--- src/rtl/mypack.sv ---
// Shared definitions for the fetch stage: FSM state encoding and the reset NOP word.
package mypack;
    typedef enum logic [1:0] {FS_REQ, FS_WAIT, FS_VALID} fState;
    localparam logic [31:0] RV_NOP = 32'h0000_0013;
endpackage

--- src/rtl/instr_fetch_unit_if.sv ---
// Fetch-stage bus bundle: instruction RAM port, instruction handshake and redirect.
interface instr_fetch_unit_if;
    logic [31:0] mem_addr;
    logic        mem_re;
    logic [31:0] mem_rdata;
    logic [31:0] instr;
    logic [31:0] instr_pc;
    logic        instr_valid;
    logic        instr_ready;
    logic        redirect;
    logic [31:0] redirect_pc;

    // master is the fetch unit, slave is the RAM/control-unit side
    modport master (
        output mem_addr, mem_re, instr, instr_pc, instr_valid,
        input  mem_rdata, instr_ready, redirect, redirect_pc
    );
    modport slave (
        input  mem_addr, mem_re, instr, instr_pc, instr_valid,
        output mem_rdata, instr_ready, redirect, redirect_pc
    );
endinterface

--- src/rtl/instr_fetch_unit.sv ---
// Multi-cycle instruction fetch: owns the PC, reads the synchronous instruction RAM,
// and hands the captured word to the control unit over a valid/ready handshake.
module instr_fetch_unit
    import mypack::*;
#(
    parameter logic [31:0] RESET_PC    = 32'h0000_0000,
    parameter int          RAM_LATENCY = 2
) (
    input  logic          clk,
    input  logic          rst_n,
    instr_fetch_unit_if.master bus
);

    localparam logic [2:0] WAIT_INIT = 3'(RAM_LATENCY - 1);

    fState       state;
    logic [31:0] pc;
    logic [2:0]  wait_cnt;
    logic [31:0] instr_q;
    logic [31:0] instr_pc_q;
    logic        instr_valid_q;

    always_ff @(posedge clk or negedge rst_n) begin
        if (!rst_n) begin
            state         <= FS_REQ;
            pc            <= RESET_PC;
            wait_cnt      <= 3'd0;
            instr_q       <= RV_NOP;
            instr_pc_q    <= RESET_PC;
            instr_valid_q <= 1'b0;
        end else if (bus.redirect) begin
            // redirect wins everywhere, including a same-cycle handshake
            pc            <= {bus.redirect_pc[31:2], 2'b00};
            state         <= FS_REQ;
            wait_cnt      <= 3'd0;
            instr_valid_q <= 1'b0;
        end else begin
            case (state)
                FS_REQ: begin
                    wait_cnt <= WAIT_INIT;
                    state    <= FS_WAIT;
                end
                FS_WAIT: begin
                    if (wait_cnt == 3'd0) begin
                        instr_q       <= bus.mem_rdata;
                        instr_pc_q    <= pc;
                        instr_valid_q <= 1'b1;
                        state         <= FS_VALID;
                    end else begin
                        wait_cnt <= wait_cnt - 3'd1;
                    end
                end
                FS_VALID: begin
                    if (bus.instr_ready) begin
                        pc            <= pc + 32'd4;
                        instr_valid_q <= 1'b0;
                        state         <= FS_REQ;
                    end
                end
                default: state <= FS_REQ;
            endcase
        end
    end

    // The read address is simply the PC; mem_re is gated by rst_n so it drops with the async reset.
    assign bus.mem_addr    = pc;
    assign bus.mem_re      = rst_n && (state != FS_VALID);
    assign bus.instr       = instr_q;
    assign bus.instr_pc    = instr_pc_q;
    assign bus.instr_valid = instr_valid_q;

endmodule

--- src/flat_wrapper.sv ---
// flat-port wrapper written by rule: the top's interface ports become plain ports
module instr_fetch_unit_flat import mypack::*;
#(
    parameter logic [31:0] RESET_PC    = 32'h0000_0000,
    parameter int          RAM_LATENCY = 2
)
  (clk, rst_n, bus_mem_addr, bus_mem_re, bus_instr, bus_instr_pc, bus_instr_valid, bus_mem_rdata, bus_instr_ready, bus_redirect, bus_redirect_pc);
  instr_fetch_unit_if bus_i ();
  input  logic clk;
  input  logic rst_n;
  output wire logic [$bits(bus_i.mem_addr)-1:0] bus_mem_addr;
  output wire logic [$bits(bus_i.mem_re)-1:0] bus_mem_re;
  output wire logic [$bits(bus_i.instr)-1:0] bus_instr;
  output wire logic [$bits(bus_i.instr_pc)-1:0] bus_instr_pc;
  output wire logic [$bits(bus_i.instr_valid)-1:0] bus_instr_valid;
  input wire logic [$bits(bus_i.mem_rdata)-1:0] bus_mem_rdata;
  input wire logic [$bits(bus_i.instr_ready)-1:0] bus_instr_ready;
  input wire logic [$bits(bus_i.redirect)-1:0] bus_redirect;
  input wire logic [$bits(bus_i.redirect_pc)-1:0] bus_redirect_pc;
  assign bus_mem_addr = bus_i.mem_addr;
  assign bus_mem_re = bus_i.mem_re;
  assign bus_instr = bus_i.instr;
  assign bus_instr_pc = bus_i.instr_pc;
  assign bus_instr_valid = bus_i.instr_valid;
  assign bus_i.mem_rdata = bus_mem_rdata;
  assign bus_i.instr_ready = bus_instr_ready;
  assign bus_i.redirect = bus_redirect;
  assign bus_i.redirect_pc = bus_redirect_pc;
  instr_fetch_unit #(.RESET_PC(RESET_PC), .RAM_LATENCY(RAM_LATENCY)) u_core (.clk(clk), .rst_n(rst_n), .bus(bus_i));
endmodule
--- config.mk ---
export PLATFORM = ihp-sg13g2
export DESIGN_NAME = instr_fetch_unit_flat
export DESIGN_NICKNAME = d
export VERILOG_FILES = /design/src/rtl/mypack.sv /design/src/rtl/instr_fetch_unit_if.sv /design/src/rtl/instr_fetch_unit.sv /design/src/flat_wrapper.sv
export SDC_FILE = /design/constraint.sdc
export NUM_CORES = 1
export LEC_CHECK = 0
export BUFFER_PORTS_ARGS = -buffer_cell sg13g2_buf_2
export CAP_MARGIN = 10
export CORE_AREA = 24 24 189 192
export DETAILED_ROUTE_END_ITERATION = 16
export DIE_AREA = 0 0 213 216
export PLACE_DENSITY_LB_ADDON = 0.3
export SETUP_SLACK_MARGIN = 0.5
export SLEW_MARGIN = 20
export SYNTH_ARGS = -nofsm -noshare
export SYNTH_HDL_FRONTEND = slang
export SYNTH_SLANG_ARGS = --single-unit
--- constraint.sdc ---
create_clock -name clk -period 1.5 [get_ports clk]
set_input_delay 0.075 -clock clk [delete_from_list [all_inputs] [get_ports clk]]
set_output_delay 0.075 -clock clk [all_outputs]
set_load 0.05 [all_outputs]
# ---- After elaboration in Yosys (flattened, before gate mapping)
# Index checks and enable logic that the tools add are counted.
dict set report word_totals {
  regBits 102
  in_bits 68
  out_inout_bits 98
  elab_cells 41
}
dict set report op_classes {
  add_sub_neg 2
  n_eq_ne 6
  n_mux 14
  bitwise_logic 1
  reduce_logical 12
}
# cell count
set ops {}
lappend ops {{32-bit two-way mux} 3}
lappend ops {{32-bit by 3-bit adder with 32-bit output, second input constant} 1}
lappend ops {{2-bit two-way mux} 3}
lappend ops {{3-bit two-way mux} 2}
lappend ops {{3-bit inequality test, second input constant} 2}
lappend ops {{2-bit case mux with 3 select lines} 1}
lappend ops {{3-bit case mux with 2 select lines} 1}
lappend ops {{2-bit AND reduction} 3}
lappend ops {{3-bit AND reduction} 2}
lappend ops {{3-bit nonzero test} 2}
lappend ops {{2-bit nonzero test} 2}
lappend ops {{3-bit logical NOT} 1}
lappend ops {{1-bit two-way mux} 3}
lappend ops {{3-bit by 2-bit inequality test with 1-bit output, second input constant} 1}
lappend ops {{3-bit by 1-bit subtractor with 3-bit output, second input constant} 1}
lappend ops {{2-bit by 1-bit equality test with 1-bit output, second input constant} 1}
lappend ops {{2-bit equality test, second input constant} 1}
lappend ops {{2-bit logical NOT} 1}
lappend ops {{2-bit inequality test, second input constant} 1}
lappend ops {{1-bit case mux with 2 select lines} 1}
lappend ops {{1-bit logical AND} 1}
lappend ops {{1-bit inverter} 1}

# ---- Logic depth before layout (Yosys ltp)
# Gate-level depths: netlist of run 1.
dict set report logic_depth {
  depth_word 4
  mapped_depth 7
  depth_no_buf 5
}

# ---- Worst setup path after synthesis of run 1
# Ideal clock, no wire load.
dict set report synth_timing {
  path_kind {flip-flop to flip-flop}
  start {register u_core.pc[5] (netlist: u_core.bus.mem_addr[5])}
  end {register u_core.pc[25] (netlist: u_core.bus.mem_addr[25])}
  setup_ns 0.119
  arrival_time_ns 1.279
  required_time_ns 1.381
  path_slack_ns 0.102
  path_stages_with_launch 7
  n_path_buf 1
  synth_period_minus_slack_ns 1.398
  path_cell_list {dfrbpq_1 > and4_1 > buf_8 > nand2_1 > nor4_2 > mux2_1 > a21o_1}
}
dict set report synth_via {
  elab_chain_len 4
}
# item line
set synth_rtl {}
lappend synth_rtl {{start: declaration} instr_fetch_unit.sv:17} ;# logic [31:0] pc;
lappend synth_rtl {{start signal: assignment} instr_fetch_unit.sv:33} ;# pc <= {bus.redirect_pc[31:2], 2'b00};
lappend synth_rtl {{start signal: assignment} instr_fetch_unit.sv:55} ;# pc <= pc + 32'd4;
lappend synth_rtl {{32-bit by 3-bit adder with 32-bit output} instr_fetch_unit.sv:55}
lappend synth_rtl {{32-bit two-way mux} instr_fetch_unit.sv:54} ;# if (bus.instr_ready) begin
lappend synth_rtl {{32-bit two-way mux} instr_fetch_unit.sv:38} ;# case (state)
lappend synth_rtl {{32-bit two-way mux} instr_fetch_unit.sv:31} ;# end else if (bus.redirect) begin
# Every way passes these cells. The select of a mux whose other input is x is not followed.
# A chain may end at the register's enable or synchronous reset.

# ---- Worst setup path in the final report of run 1
dict set report layout_timing {
  start {register u_core.pc[5] (netlist: u_core.bus.mem_addr[5])}
  end {register u_core.pc[24] (netlist: u_core.bus.mem_addr[24])}
}
# The elaborated chain is that of the path after synthesis.

==> impl_metrics.ini, run 1 <==
[outcome]
status = finished with violations
violations = fanout limit

[setup_path]
critPathRequiredTime_ps = 1670
critPathSlowestCell = and4_2
cp.buffers_inverters = 3
crit_fanout = 4
max_stage_delay_ps = 220
cp_cell_sequence = and4_2 -> nand4_1 -> buf_2 -> buf_1 -> buf_2 -> nor4_2 -> xnor2_1 -> o21ai_1
crit_arrival_ps = 1390
path_common_cell = buf_2
path_class = flip-flop to flip-flop
critPathTopFamily = simple AND/OR/NAND/NOR gates
worstSetupStartpointType = flip-flop
worstSetupEndpointType = flip-flop

[drt]
drtAntennaViolNets = 0
vias = 3911
wirelength_um = 21400
dr_wl_metal4_um = 312
route.detailed.wl_per_inst_um = 29.3
vias_per_cell = 5.35
drt_pass1_iterations = 4
metal2_length_um = 11200
initialDrtViolationCount = 123
drc_errors = 0
wl_metal3_um = 9960

[cells_and_area]
diodes = 0
instances_no_fill = 731
final_util_pct = 48.2
n_fill_cell = 1493
area_growth_pct = 60.8
nNetsFinal = 786
drive_above_1_share_pct = 37.5

[global_route]
grtUsageTotal_pct = 6.14
grt_pass1_vias = 4263
grt_max_degree = 17
antenna_found_initial = 0
grt_pass1_wl_um = 31900
grt_overflow = 0

[sta]
drv_slew = 0
rsz0062_at_grt = true
period_needed_ps = 1230
final_hold_viol_count = 0
finalCritPeriodShare_pct = 81.7
slew_headroom_pct = 90.6
clock.fmax_ghz = 0.816
setup_viol = 0
worst_pin_slew_ps = 235
finalSetupTns_ps = 0
timing.hold.ws_ps = 58.7
worst_slack_ps = 274
drv_fanout = 1
clock-skew-final_ps = 29.6

[pwr]
seqPwrFrac_pct = 47.2
p_int_uw = 7270
switchingPower_uw = 2950
p_per_area_mw_per_mm2 = 792
ir_drop_mv = 10.5
switching_share_pct = 28.8
p_comb_share_pct = 28.9
power_leakage_uw = 0.990
pwr-share-clk_pct = 23.9

[logic_synthesis]
synth-main-ff-cell = dfrbpq_1
synth_area_mm2 = 0.00803
synthCells = 375
netlist_top_cells_count = dfrbpq_1 (98), mux2_1 (62), nand2_1 (42), o21ai_1 (33), buf_1 (17)
ys_warn_count = 1
ys_types = 27
yosysTopAreaCellShare_pct = 59.8
seq_area_frac_synth_pct = 59.8
synth_area_leaders = dfrbpq_1 (60%), mux2_1 (14%), nand2_1 (3.8%)
yosysMostFrequentCell = dfrbpq_1
yosysTopAreaCell = dfrbpq_1
ys_seq_elements = 98
syn_area_per_cell_um2 = 21.4

[floorplan]
io_pins = 166
fp.dieArea_mm2 = 0.0460
coreArea_mm2 = 0.0268
dieWidth_um = 213
die_h_um = 216
tap_cells = 0
start_util_pct = 30.0
fp-row-count = 43

[clock_network]
cts_max_level = 4
clk_path_buf_depth = 2
root_buffer = buf_8
clk_latency_ps = 310
cts.sinks = 98
clk_pin_slew_ps = 30
cts_tree = done
cts_buffers = 17

[min_path]
hold_path_class = input pin to flip-flop

[place]
port_buffers = 159
routabilityCongestion = 0.576
dp_cells = 565
preCtsSetupSlack_ps = 194
hpwlAfterDp_um = 15600

[flow_run]
cap_viol_max_count = 0
registers in the layout (all words and copies together) (netlist names):
register / flops
u_core.bus.instr: 32
u_core.bus.instr_pc: 30
u_core.bus.mem_addr: 30
u_core.wait_cnt: 3
u_core.state: 2
u_core.bus.instr_valid: 1
metrics by stage:
step	area, um2	power, uW
floorplan	8150	6590
global placement	9760	7470
detailed placement	9760	7510
CTS	12400	10200
global route	12900	10600
finish	12900	10200
worst register-to-register path, stage by stage (launching register included):
cell      delay [ps]
dfrbpq_2         180
and4_2           220
nand4_1          130
buf_2            120
buf_1             70
buf_2             80
nor4_2           100
xnor2_1          120
o21ai_1           70
placed cells by master, fill, tap and decap left out, drive strengths merged, types with 5 or more instances in the layout:
cell type	synthesis	final
nor2	5	5
nor2b	5	5
inv	8	22
nand3	14	14
and4	6	6
and2	7	7
nand4	10	10
dfrbpq	98	98
nor3	6	6
o21ai	33	33
buf	24	300
xnor2	10	10
nand2b	5	5
nor4	9	9
a22oi	5	5
mux2	62	62
xor2	16	16
nand2	42	42
dlygate4sd3	0	63
power by group through the flow:
| stage | clock network, uW | registers [uW] | logic, uW |
|---|---|---|---|
| 2_1_floorplan | 0 | 5990 | 593 |
| 3_3_place_gp | 0 | 4850 | 2630 |
| 3_5_place_dp | 0 | 4870 | 2640 |
| 4_1_cts | 2500 | 4830 | 2880 |
| 5_1_grt | 2610 | 4900 | 3090 |
| 6_report | 2440 | 4830 | 2950 |
path summary, 6_finish.rpt:
kind                            cells after the start  slack (ps)                                   to                                start
worst max-delay path                                8         270  u_core.bus.mem_addr[24]$_DFFE_PN0P_   u_core.bus.mem_addr[5]$_DFFE_PN0P_
worst min-delay path                                2          60  u_core.bus.mem_addr[25]$_DFFE_PN0P_                         bus_redirect
worst max register to register                      8         270  u_core.bus.mem_addr[24]$_DFFE_PN0P_   u_core.bus.mem_addr[5]$_DFFE_PN0P_
worst min register to register                      2         290  u_core.bus.instr_pc[19]$_DFFE_PN0P_  u_core.bus.instr_pc[19]$_DFFE_PN0P_
max in group asynchronous                           3        1000   u_core.bus.mem_addr[6]$_DFFE_PN0P_                                rst_n
min in group asynchronous                           2         150     u_core.bus.instr[14]$_DFFE_PN0P_                                rst_n
cells by family after synthesis:
group,after synthesis,share of synthesized area [%]
buffers and inverters,32,3.26
XOR/XNOR,26,4.70
multiplexers,62,14.0
other,1,0.0904
AO/OA/AOI/OAI,43,5.06
AND/OR/NAND/NOR,113,13.0
flip-flops,98,59.8
area by class of cell:
cell class | instances | area [um2] | share of cell area, %
Sequential cell | 98 | 4840 | 37.5
Timing Repair Buffer | 345 | 4070 | 31.5
Tie cell | 4 | 29.0 | 0.225
Inverter | 8 | 43.5 | 0.337
Clock buffer | 18 | 757 | 5.86
Multi-Input combinational cell | 244 | 3090 | 23.9
Clock inverter | 14 | 76.2 | 0.590
what timing repair did:
action | in CTS | in global routing
setup buffers | 51 | 20
endpoints found under the hold margin | 62 | 1
setup endpoints to repair | 88 | 101
hold buffers | 62 | 1
pin swaps | 19 | 21
resized for setup | 68 | 44
per-layer routing:
layer	GRT usage, %	part of all wire [%]
Metal5	0	0
Metal4	0.103	1.5
Metal3	10.5	46
Metal2	14.3	52
Power figures use the tool's default switching activity.
==> run 2, diff against run 1 <==
Settings changed: ABC_AREA set to 1, CORE_AREA 24 24 189 192 to 24 24 188 191, DIE_AREA 0 0 213 216 to 0 0 212 215.
Clock period 1.5 ns to 1.1 ns, I/O delays scaled along.
==> run 2 against run 1 <==
Effect of this change: the flow finishes with violations (fanout limit, setup timing); count of clock-buffer cells in the layout shrank 1; global-route usage grew 1.2 points; sequential share of layout area shrank 7.2 points; cell count grew 24%; worst hold slack lost 13 ps; critical path depth grew 8; synthesized area shrank 1.6%; maximum frequency shrank 44%; combinational power grew 150%; synthesized cell count grew 16%; critical endpoint is now u_core.bus.mem_addr[30]$_DFFE_PN0P_; largest cell class is now non-clock buffers; highest routed layer unchanged.
==> impl_metrics.ini, run 2 <==
[clock_network]
clk_latency_ps = 300
cts_max_level = 4
cts.sinks = 98
cts_buffers = 17
cts_tree = done
clk_pin_slew_ps = 30
root_buffer = buf_8
clk_path_buf_depth = 2

[logic_synthesis]
syn_area_per_cell_um2 = 18.2
synth-main-ff-cell = dfrbpq_1
yosysTopAreaCellShare_pct = 60.8
synth_area_mm2 = 0.00790
netlist_top_cells_count = dfrbpq_1 (98), nand2_1 (69), nor2_1 (45), inv_1 (39)
synth_area_leaders = dfrbpq_1 (61%), mux2_1 (7.6%), nand2_1 (6.3%)
synthCells = 435
yosysMostFrequentCell = dfrbpq_1
seq_area_frac_synth_pct = 60.8
ys_warn_count = 1
ys_seq_elements = 98
yosysTopAreaCell = dfrbpq_1
ys_types = 21

[pwr]
p_int_uw = 12600
power_leakage_uw = 0.872
ir_drop_mv = 11.5
pwr-share-clk_pct = 18.9
p_per_area_mw_per_mm2 = 1090
switching_share_pct = 29.1
p_comb_share_pct = 41.0
switchingPower_uw = 5160
seqPwrFrac_pct = 40.1

[sta]
setup_viol = 83
finalCritPeriodShare_pct = 200
worst_slack_ps = -1100
clock-skew-final_ps = 7.79
clock.fmax_ghz = 0.455
final_hold_viol_count = 0
period_needed_ps = 2200
worst_pin_slew_ps = 268
drv_fanout = 1
slew_headroom_pct = 89.3
drv_slew = 0
rsz0062_at_grt = true
finalSetupTns_ps = -16620

[cells_and_area]
largest_register_ff_count = 32
diodes = 0
nNetsFinal = 962
instances_no_fill = 906
final_cell_mix = buf_1 (155), buf_8 (116), buf_2 (90)
area_growth_pct = 107
layout_commonest_cell = buf_1
drive_above_1_share_pct = 49.0

[floorplan]
io_pins = 166
tap_cells = 0
start_util_pct = 29.7
die_h_um = 215
coreArea_mm2 = 0.0266
fp-row-count = 43
fp.dieArea_mm2 = 0.0456
dieWidth_um = 212

[setup_path]
reg2reg_slack_ps = -1100
crit_fanout = 4
critPathRequiredTime_ps = 1280
worst-r2r-cell-count = 16
worstSetupStartpointType = flip-flop
crit_arrival_ps = 2370
path_class = flip-flop to flip-flop
worstSetupEndpointType = flip-flop

[global_route]
use_metal2_pct = 18.8
antenna_found_initial = 0
grtUsageTotal_pct = 7.33
use_metal3_pct = 11.2
grt_pass1_wl_um = 37400
grt_overflow = 0
grt-busiest-layer = Metal2
grt_max_degree = 17
grt_pass1_vias = 5133
grtUsagemetal4_pct = 0.176

[place]
hpwlAfterDp_um = 17100
port_buffers = 159
preCtsSetupSlack_ps = -1060
dp_cells = 684
routabilityCongestion = 0.565

[outcome]
status = finished with violations
violations = fanout limit, setup timing

[drt]
vias = 4788
drt_pass1_iterations = 4
vias_per_cell = 5.28
route.detailed.wl_per_inst_um = 28.7
drc_errors = 0
wirelength_um = 26000
drtAntennaViolNets = 0
initialDrtViolationCount = 249

[min_path]
hold_path_class = input pin to flip-flop
min_path_cells = 4

[flow_run]
cap_viol_max_count = 0
[run 2: cell types whose count changed after synthesis, sizes merged, moves of 19 or more]
cell and delta:
nand2 +27, mux2 -28, nand3 +19, a21oi +29
nor2 +40, inv +32
[run 2: repair_timing]
item                       CTS  global route
resized for setup          371            77
pin swaps                   23            20
hold endpoints to repair    62             0
hold buffers                62             0
setup buffers               82            47
setup endpoints to repair  192           192
cloned                       0             0
[run 2: metal layers]
metal	up-vias	share of wire [%]	wire [um]
Metal1	2481	-	-
Metal2	2225	57	14800
Metal3	82	41	10700
Metal4	0	2.2	580
Metal5	-	0	0
[run 2: cell families (layout without fill, tap and decap cells)]
| family | Yosys count | in the layout | share of synthesized area [%] |
|---|---|---|---|
| other | 1 | 4 | 0.0919 |
| xor gates and xnor gates | 4 | 4 | 0.735 |
| buffers and inverters | 62 | 530 | 4.80 |
| DFF | 98 | 98 | 60.8 |
| and+or+nand+nor | 168 | 168 | 17.4 |
| AOI/OAI and AO/OA | 68 | 68 | 8.31 |
| muxes | 34 | 34 | 7.83 |
[run 2: worst paths after layout]
check | start | to
min in group asynchronous | rst_n | u_core.bus.mem_addr[12]$_DFFE_PN0P_
worst min register to register | u_core.bus.instr_valid$_DFFE_PN0P_ | u_core.bus.instr_valid$_DFFE_PN0P_
worst max-delay path | u_core.bus.mem_addr[2]$_DFFE_PN0P_ | u_core.bus.mem_addr[30]$_DFFE_PN0P_
max in group asynchronous | rst_n | u_core.bus.instr[9]$_DFFE_PN0P_
worst min-delay path | bus_redirect_pc[31] | u_core.bus.mem_addr[31]$_DFFE_PN0P_
worst max register to register | u_core.bus.mem_addr[2]$_DFFE_PN0P_ | u_core.bus.mem_addr[30]$_DFFE_PN0P_
[run 2: final cells by class]
class | instances | area (um2)
Multi-Input combinational cell | 274 | 3050
Tie cell | 4 | 29.0
Inverter | 40 | 263
Fill cell | 1205 | 10300
Timing Repair Buffer | 459 | 7220
Sequential cell | 98 | 4960
Clock buffer | 17 | 749
Clock inverter | 14 | 76.2
[run 2: critical path, cell delays in order (launching register included)]
cell and delay [ps]:
dfrbpq_2 180, nand3_1 110, nor3_2 110, nand4_1 190
nor3_2 120, nand4_1 180, nor3_2 110, nand4_1 110
buf_2 110, nor3_2 100, nand4_1 170, nor3_2 160
buf_1 120, nand3_1 100, nand2_1 70, nand3_1 90
nand2_1 50
[run 2: power by group through the flow]
stage          registers [uW]  logic [uW]  clock network, uW
3_3_place_gp             6710        4290                  0
6_report                 7120        7280               3360
4_1_cts                  7080        6730               3410
5_1_grt                  7210        7610               3560
3_5_place_dp             6740        4320                  0
2_1_floorplan            8490        1120                  0
[run 2: per-stage QoR]
stage | hold WS, ps | instance area (um2) | util, % | power [uW]
after floorplan | 126 | 8480 | - | 9610
after global placement | 188 | 10500 | 39.3 | 11000
after detailed placement | 198 | 10500 | 39.3 | 11100
after CTS | 35.8 | 15400 | 57.7 | 17200
after global routing | 49.3 | 16300 | 61.5 | 18400
final | 45.4 | 16300 | 61.5 | 17800
==> run 3, diff against run 2 <==
Settings changed: CORE_AREA 24 24 188 191 to 25 25 189 192, DIE_AREA 0 0 212 215 to 0 0 214 217.
==> run 3 against run 2 <==
Effect of this change: the run still ends with fanout limit, setup timing unresolved; first-iteration DRC count shrank 6.0%; critical endpoint is now u_core.bus.mem_addr[29]$_DFFE_PN0P_; combinational power is essentially flat; sequential share of layout area is essentially flat; sequential power is essentially flat; sequential cell count is the same; largest cell class unchanged; maximum frequency shrank 7.9%; cell count grew 3.2%.
==> impl_metrics.ini, run 3 (synthesis results as in run 2) <==
[setup_path]
worstSetupEndpointType = flip-flop
crit_arrival_ps = 2560
path_class = flip-flop to flip-flop
worstSetupStartpointType = flip-flop
cp.buffers_inverters = 3
path_common_cell = nor3_2
critPathTopFamily = simple AND/OR/NAND/NOR gates
critPathRequiredTime_ps = 1280
max_stage_delay_ps = 190
critPathSlowestCell = nand4_1
cp_cell_sequence = nand3_1 -> nor3_2 -> nand4_1 -> nor3_2 -> nand4_1 -> buf_1 -> nor3_2 -> nand4_1 -> nor3_2 -> nand4_1 -> buf_2 -> nor3_2 -> buf_2 -> nand2_2 -> nand2_2 -> nand3_1 -> nand3_1
crit_fanout = 4

[min_path]
hold_path_class = input pin to async pin

[sta]
rsz0062_at_grt = true
timing.hold.ws_ps = 32.3
drv_slew = 0
setup_viol = 77
clock-skew-final_ps = 8.35
worst_pin_slew_ps = 249
finalCritPeriodShare_pct = 217
final_hold_viol_count = 0
finalSetupTns_ps = -23180
clock.fmax_ghz = 0.419
worst_slack_ps = -1280
period_needed_ps = 2380
slew_headroom_pct = 90.1
drv_fanout = 1

[pwr]
p_per_area_mw_per_mm2 = 1090
power_leakage_uw = 0.856
ir_drop_mv = 23.3

[global_route]
antenna_found_initial = 0
grtUsageTotal_pct = 7.43
grt_pass1_vias = 5049
grt_pass1_wl_um = 38700
grt_max_degree = 17
grt_overflow = 0

[cells_and_area]
final_util_pct = 61.5
nNetsFinal = 990
finalInstanceArea_mm2 = 0.0163
drive_above_1_share_pct = 46.1
largest_register_ff_count = 32
n_fill_cell = 1242
final_cell_mix = buf_1 (188), buf_8 (115), buf_2 (95)
diodes = 0
area_growth_pct = 107
layout_commonest_cell = buf_1

[place]
hpwlAfterDp_um = 17100
port_buffers = 159
placed_cell_area_mm2 = 0.0105
routabilityCongestion = 0.582
preCtsSetupSlack_ps = -1010

[clock_network]
cts_tree = done
cts_max_level = 4
clk_latency_ps = 300
cts_buffers = 17
clk_path_buf_depth = 2
root_buffer = buf_8
cts.sinks = 98
clk_pin_slew_ps = 30

[floorplan]
io_pins = 166
start_util_pct = 29.8
die_h_um = 217
coreArea_mm2 = 0.0265
tap_cells = 0
fp-row-count = 43
dieWidth_um = 214
fp.dieArea_mm2 = 0.0464

[drt]
vias_per_cell = 5.15
wirelength_um = 27100
vias = 4813
initialDrtViolationCount = 234
route.detailed.wl_per_inst_um = 29.0
drtAntennaViolNets = 0
drt_pass1_iterations = 4
drc_errors = 0

[outcome]
violations = fanout limit, setup timing
status = finished with violations

[flow_run]
cap_viol_max_count = 0
## run 3: cell count changes in the layout (fill, tap and decap cells not counted), moves of 2 or more
| cell | change |
|---|---|
| buf_1 | +33 |
| buf_2 | +5 |
| nand2_1 | +2 |
| a21oi_2 | -9 |
| nand2_2 | -2 |
| buf_4 | -3 |
| inv_2 | -2 |
| buf_16 | -4 |
| a21oi_1 | +9 |
| inv_4 | +2 |
## run 3: final cells by class
cell class                      instances  area [um2]  share of cell area [%]
Clock inverter                         14        76.2                   0.467
Clock buffer                           18         757                    4.63
Timing Repair Buffer                  487        7230                    44.3
Multi-Input combinational cell        274        3000                    18.4
Tie cell                                4        29.0                   0.178
Sequential cell                        98        4960                    30.4
Inverter                               40         270                    1.66
## run 3: repair_timing
item,CTS,global route
pin swaps,22,20
hold endpoints to repair,61,0
endpoints found under the setup margin,192,192
gates resized for setup,368,51
setup buffers,115,47
hold buffers,61,0
## run 3: metrics by stage
stage / total power [uW] / instances
3_3_place_gp: 11000 / 680
3_5_place_dp: 11100 / 680
2_1_floorplan: 9610 / 438
5_1_grt: 18400 / 935
4_1_cts: 17200 / 888
6_report: 17800 / 935
## run 3: routing by layer
layer	GRT usage, %	wire [um]	vias up	part of all wire, %
Metal5	0	0	-	0
Metal3	11.8	11500	79	42
Metal2	18.6	15200	2206	56
Metal1	-	-	2528	-
Metal4	0.0279	444	0	1.6
## run 3: where the power goes
part	internal [uW]	switching [uW]	total, uW
registers	6510	609	7120
clock network	2230	1140	3360
logic	3850	3460	7310
## run 3: worst reg2reg max path, stage by stage (launching register included)
cell,delay [ps]
dfrbpq_2,180
nand3_1,120
nor3_2,110
nand4_1,180
nor3_2,130
nand4_1,190
buf_1,130
nor3_2,120
nand4_1,190
nor3_2,150
nand4_1,120
buf_2,120
nor3_2,150
buf_2,150
nand2_2,60
nand2_2,30
nand3_1,80
nand3_1,40
## run 3: worst paths after layout
path,startpoint,end,slack (ps),cells past startpoint
setup reg to reg,u_core.bus.mem_addr[2]$_DFFE_PN0P_,u_core.bus.mem_addr[29]$_DFFE_PN0P_,-1280,17
hold reg to reg,u_core.state[0]$_DFFE_PN0P_,u_core.state[0]$_DFFE_PN0P_,290,1
max in group asynchronous,rst_n,u_core.bus.instr_pc[19]$_DFFE_PN0P_,660,3
setup / recovery,u_core.bus.mem_addr[2]$_DFFE_PN0P_,u_core.bus.mem_addr[29]$_DFFE_PN0P_,-1280,17
hold / removal,rst_n,u_core.bus.instr[8]$_DFFE_PN0P_,30,1
min in group clk,bus_redirect_pc[31],u_core.bus.mem_addr[31]$_DFFE_PN0P_,60,4
